[src/rtl/ksa_mp_seq.sv]
// Kogge-Stone adder plus a multi-precision sequencer that streams WORDS slices through it,
// least significant word first, carrying between slices through a single register.

module KSA #(
  parameter int unsigned N = 64
) (
  input  logic [N-1:0] A,
  input  logic [N-1:0] B,
  input  logic         Cin,
  output logic [N:0]   S
);
  // Position 0 holds Cin as a generate term, so prefix position i is the carry into bit i.
  localparam int unsigned M  = N + 1;
  localparam int unsigned Lv = $clog2(M);

  for (genvar l = 0; l <= Lv; l++) begin : g_lvl
    logic [M-1:0] g;
    logic [M-1:0] p;
    if (l == 0) begin : g_init
      assign g = {A & B, Cin};
      assign p = {A ^ B, 1'b0};
    end else begin : g_step
      localparam int unsigned D = 1 << (l - 1);
      for (genvar i = 0; i < M; i++) begin : g_bit
        if (i >= D) begin : g_merge
          assign g[i] = g_lvl[l-1].g[i] | (g_lvl[l-1].p[i] & g_lvl[l-1].g[i-D]);
          assign p[i] = g_lvl[l-1].p[i] & g_lvl[l-1].p[i-D];
        end else begin : g_pass
          assign g[i] = g_lvl[l-1].g[i];
          assign p[i] = g_lvl[l-1].p[i];
        end
      end
    end
  end

  assign S = {g_lvl[Lv].g[N], g_lvl[0].p[N:1] ^ g_lvl[Lv].g[N-1:0]};

  logic unused_p;
  assign unused_p = ^g_lvl[Lv].p;

endmodule

module ksa_mp_seq #(
  parameter int unsigned N     = 64,
  parameter int unsigned WORDS = 4
) (
  input  logic               clk,
  input  logic               rst,
  input  logic               in_valid,
  output logic               in_ready,
  input  logic [WORDS*N-1:0] in_a,
  input  logic [WORDS*N-1:0] in_b,
  input  logic               in_cin,
  output logic               out_valid,
  input  logic               out_ready,
  output logic [WORDS*N:0]   out_sum,
  output logic               busy
);
  localparam int unsigned W    = WORDS * N;
  localparam int unsigned IdxW = (WORDS > 1) ? $clog2(WORDS) : 1;
  localparam logic [IdxW-1:0] LastIdx = IdxW'(WORDS - 1);

  typedef enum logic [1:0] {StIdle, StRun, StDone} state_e;

  state_e          state_q;
  logic [W-1:0]    a_q;
  logic [W-1:0]    b_q;
  logic [W:0]      sum_q;
  logic [IdxW-1:0] idx_q;
  logic            carry_q;
  logic            in_ready_q;
  logic            out_valid_q;
  logic            busy_q;
  logic [N:0]      s;
  logic [W-1:0]    sum_shift;

  KSA #(.N(N)) u_ksa (
    .A   (a_q[N-1:0]),
    .B   (b_q[N-1:0]),
    .Cin (carry_q),
    .S   (s)
  );

  // Operands shift down one slice per RUN cycle so the live slice always sits at bit 0;
  // finished slices enter sum_q from the top and are in place after WORDS shifts.
  if (WORDS == 1) begin : g_one
    assign sum_shift = s[N-1:0];
  end else begin : g_many
    assign sum_shift = {s[N-1:0], sum_q[W-1:N]};
  end

  always_ff @(posedge clk) begin
    if (rst) begin
      state_q     <= StIdle;
      a_q         <= '0;
      b_q         <= '0;
      sum_q       <= '0;
      idx_q       <= '0;
      carry_q     <= 1'b0;
      in_ready_q  <= 1'b1;
      out_valid_q <= 1'b0;
      busy_q      <= 1'b0;
    end else begin
      case (state_q)
        StIdle: begin
          if (in_valid && in_ready_q) begin
            a_q        <= in_a;
            b_q        <= in_b;
            carry_q    <= in_cin;
            idx_q      <= '0;
            in_ready_q <= 1'b0;
            busy_q     <= 1'b1;
            state_q    <= StRun;
          end
        end
        StRun: begin
          a_q          <= a_q >> N;
          b_q          <= b_q >> N;
          sum_q[W-1:0] <= sum_shift;
          carry_q      <= s[N];
          if (idx_q == LastIdx) begin
            sum_q[W]    <= s[N];
            idx_q       <= '0;
            out_valid_q <= 1'b1;
            state_q     <= StDone;
          end else begin
            idx_q <= idx_q + 1'b1;
          end
        end
        StDone: begin
          if (out_ready) begin
            out_valid_q <= 1'b0;
            busy_q      <= 1'b0;
            in_ready_q  <= 1'b1;
            state_q     <= StIdle;
          end
        end
        default: begin
          out_valid_q <= 1'b0;
          busy_q      <= 1'b0;
          in_ready_q  <= 1'b1;
          state_q     <= StIdle;
        end
      endcase
    end
  end

  assign in_ready  = in_ready_q;
  assign out_valid = out_valid_q;
  assign busy      = busy_q;
  assign out_sum   = sum_q;

endmodule
[config.mk]
export PLATFORM = ihp-sg13g2
export DESIGN_NAME = ksa_mp_seq
export DESIGN_NICKNAME = d
export VERILOG_FILES = /design/src/rtl/ksa_mp_seq.sv
export SDC_FILE = /design/constraint.sdc
export NUM_CORES = 2
export LEC_CHECK = 0
export ABC_AREA = 1
export BUFFER_PORTS_ARGS = -buffer_cell sg13g2_buf_2
export CORE_MARGIN = 25
export CORE_UTILIZATION = 56
export CTS_CLUSTER_DIAMETER = 200
export DETAILED_ROUTE_END_ITERATION = 16
export PLACE_DENSITY = 0.82
export REMOVE_ABC_BUFFERS = 1
export SLEW_MARGIN = 30
export SYNTH_ARGS = -nofsm -noshare
export SYNTH_HDL_FRONTEND = slang
export SYNTH_SLANG_ARGS = --single-unit
[constraint.sdc]
create_clock -name clk -period 3.5 [get_ports clk]
set_input_delay 0.175 -clock clk [delete_from_list [all_inputs] [get_ports clk]]
set_output_delay 0.175 -clock clk [all_outputs]
set_load 0.02 [all_outputs]
==> reports/summary.txt <==
================================================================================
Run status                                                          complete, but fails checks
Failing checks                                                      max-fanout violations
Final setup violation count                                                    0
Count of input and output buffers                                            776
Number of tap instances                                                        0
Number of antenna cells inserted                                               0
Count of hold-fix buffers inserted at cts                                    131
Horizontal die dimension                                                398.6 um
Post-CTS Resized                                                               0
Final routed wire length divided by cell count                          29.26 um
Maximum single-stage delay on the critical path                          0.21 ns
Reg2reg end                                                              carry_q
Critical-path maximum fanout                                                   4
Number of synthesis warnings                                                   1
Highest metal layer with signal wires                                     Metal5
Lkg Pwr                                                                  2529 nW
IR Drop Worst-Case VDD                                                0.009127 V
Cell Area, Placed                                                      81950 um2
Reg2Reg Depth                                                                 42
Critical-path top delay cell                                        sg13g2_dfrbpq_1
Number of library cell types mapped by synthesis                              29
Number of cell rows                                                           91
Average cell area after synthesis                                      16.10 um2
Post-DP HPWL                                                            141.7 mm
CTS H-tree lvls                                                                4
Number of nets with antenna violations after routing                           0
Final period demand of the worst path                                   3.136 ns
Hold violation total from the final report                                     0
Detailed-routing wirelength on Metal2                                   91.97 mm
DRC marker count from the first detailed-route iteration                    2953
Startpoint type of the worst setup path                                     flop
Layout Cells excl Fill                                                      6206
DR vias                                                                    36350
Setup TNS after final layout                                                0 ns
Clock transition at path regs                                            0.02 ns
Relative max-transition margin                                            81.04%
Total number of clock tree sinks                                             777
Mean number of vias per cell                                               5.858
Total buffers and inverters traversed by the critical path                     0
Type of the tightest min-delay check                                      in2reg
Setup repair after global routing missed its margin                        false
Flop and latch count out of synthesis                                        777
Max Cap Violations                                                             0
Endpoint kind of the worst setup timing path                                flop
Final Slew Violations                                                          0
Commonest cells after routing, fill and taps aside                  sg13g2_a21oi_1 (1095), sg13g2_buf_2 (785), sg13g2_dfrbpq_1 (777), sg13g2_tiehi (777), sg13g2_o21ai_1 (661)
Ratio of cells with drive above 1 in the final layout                     15.97%
Vias in the first global route                                             35850
Total length of routed Metal3 wires                                     78.63 mm
Maximum number of buffers from clock root to sink                              3
Synthesized cell area                                                  68040 um2
Number of design rule violations left after detail routing                     0
Maximum number of pins on one net before global-route repair                  17
Number of antenna violations at the first check in global routing              0
Core region area                                                      119700 um2
Final wirelength                                                        181.6 mm
Global placement routability congestion                                   0.6221
Worst-case register-to-register setup slack                              0.36 ns
CTS tree                                                                   built
CP dominant cell by count                                           sg13g2_nand2_2
Power Dens Cells                                                    293.7 nW/um2
Worst Max-Slew Pin Slew                                                0.4754 ns
Inst Count DP                                                               5944
Die Footprint                                                         158900 um2
Startpoint of the tightest hold check path                             in_a[252]
Number of nets in the finished design                                       6709
Peak Freq                                                              318.9 MHz
Required time of the worst setup path                                    3.72 ns
Routed length on Metal4                                                 10.90 mm
Fin crit share                                                            89.59%
Number of instances in the synthesized netlist                              4225
Critical path data arrival time                                          3.36 ns
Leading cell type in the layout, fill and taps excluded             sg13g2_a21oi_1
Synth-to-Final Area Change                                                32.27%
Launch point of the worst reg-to-reg path                                 b_q[2]
Number of max-fanout violations in the final report                            1
Worst setup skew after layout                                        0.009924 ns
Overflow after GRT                                                             0
Wire length of the first global-routing pass                            266.8 mm
Global routing usage summed across all routing layers                     14.34%
Cell depth of the worst hold path                                              3
Critical path's top delay family                                    simple AND/OR/NAND/NOR gates
Share of the yosys chip area belonging to registers                       55.95%
Total I/O pin count                                                          777
Crit Path Category                                                       reg2reg
Vertical extent of the die                                              398.6 um
Worst hold endpoint                                                     a_q[252]
CTS Root Buffer Type                                                sg13g2_buf_16
Detailed-routing iteration count for the pre-antenna-repair pass               7
Final Cell Area                                                        89990 um2
Number of buffers created by CTS                                             115
# Post-CTS Setup Buffers                                                       0
Worst-skew pair later-pin latency                                        0.36 ns
Effective utilization at floorplan                                        56.84%
================================================================================
## area by class of cell
cell class	instances	area, um2
clock buffer	130	5897
tie	777	5639
fill	5023	29710
inverter	237	1290
multi-input combinational	2864	26140
timing repair buffer	1420	12960
clock inverter	1	5.443
sequential	777	38060
## routing by layer
| metal | track usage (%) | vias up |
|---|---|---|
| Metal4 | 0.9250 | 18 |
| Metal1 | - | 18290 |
| Metal3 | 22.20 | 1298 |
| Metal5 | 0 | - |
| Metal2 | 35.59 | 16750 |
## kinds of logic (layout without fill, tap and decap cells)
family,after synthesis,count (layout),share of synthesized area [%]
buf+inv,583,1788,5.627
xor+xnor,63,63,1.344
simple gates,902,902,11.30
compound gates,1899,1899,25.77
flops,777,777,55.95
other cells,1,777,0.01067
## synthesized netlist by cell type (all sizes together)
cell / number / share of area [%]
a21oi: 1098 / 15
dfrbpq: 777 / 56
o21ai: 661 / 8.8
nor2b: 411 / 5.5
buf: 346 / 3.7
nor2: 256 / 2.7
inv: 237 / 1.9
nand2: 164 / 2.1
a22oi: 128 / 2.0
xnor2: 48 / 1.0
nand2b: 18 / 0.26
nand3: 18 / 0.24
xor2: 15 / 0.32
or2: 14 / 0.19
and2: 11 / 0.15
a221oi: 10 / 0.21
nor3: 6 / 0.080
nor4: 4 / 0.064
a21o: 2 / 0.037
tiehi: 1 / 0.011
## power by group
group | total (mW) | internal, mW | switching, mW
clock | 8.12 | 5.38 | 2.74
sequential | 14.2 | 13.6 | 0.571
combinational | 4.09 | 1.46 | 2.63
total | 26.4 | 20.5 | 5.94
## worst register-to-register path: cells and delay by family, from the launching register on
kind	cells	stage delay [ns]
compound gates	1	0.05
xor+xnor	1	0.15
flops	1	0.21
simple gates	40	2.58
## worst max path at each step
| stage | slack (ns) | from | endpoint | depth (start not counted) |
|---|---|---|---|---|
| floorplan | -34.64 | state_q[0] | out_sum[256] | 6 |
| global placement | 0.43 | b_q[2] | carry_q | 42 |
| detailed placement | 0.37 | b_q[2] | carry_q | 42 |
| CTS | 0.34 | b_q[2] | carry_q | 42 |
| global route | 0.03 | b_q[2] | carry_q | 42 |
| finish | 0.36 | b_q[2] | carry_q | 42 |
## per-stage QoR
stage / util (%) / setup slack, ns / hold WS, ns / total power, mW
final: 75.18 / 0.3642 / 0.07075 / 26.43
after global routing: 75.18 / 0.03305 / 0.004524 / 27.27
after CTS: 75.18 / 0.3439 / 0.001913 / 26.32
after detailed placement: 68.46 / 0.3651 / 0.2909 / 18.15
after global placement: 68.46 / 0.4283 / 0.2843 / 18.01
after floorplan: - / -34.64 / 0.2277 / 17.39
## registers in the layout (all words and copies together), names as in the netlist
| signal | cells |
|---|---|
| a_q | 256 |
| b_q | 256 |
| busy | 1 |
| carry_q | 1 |
| idx_q | 2 |
| in_ready | 1 |
| out_sum | 257 |
| out_valid | 1 |
| state_q | 2 |
No activity file was read; power rests on OpenSTA's default activity.
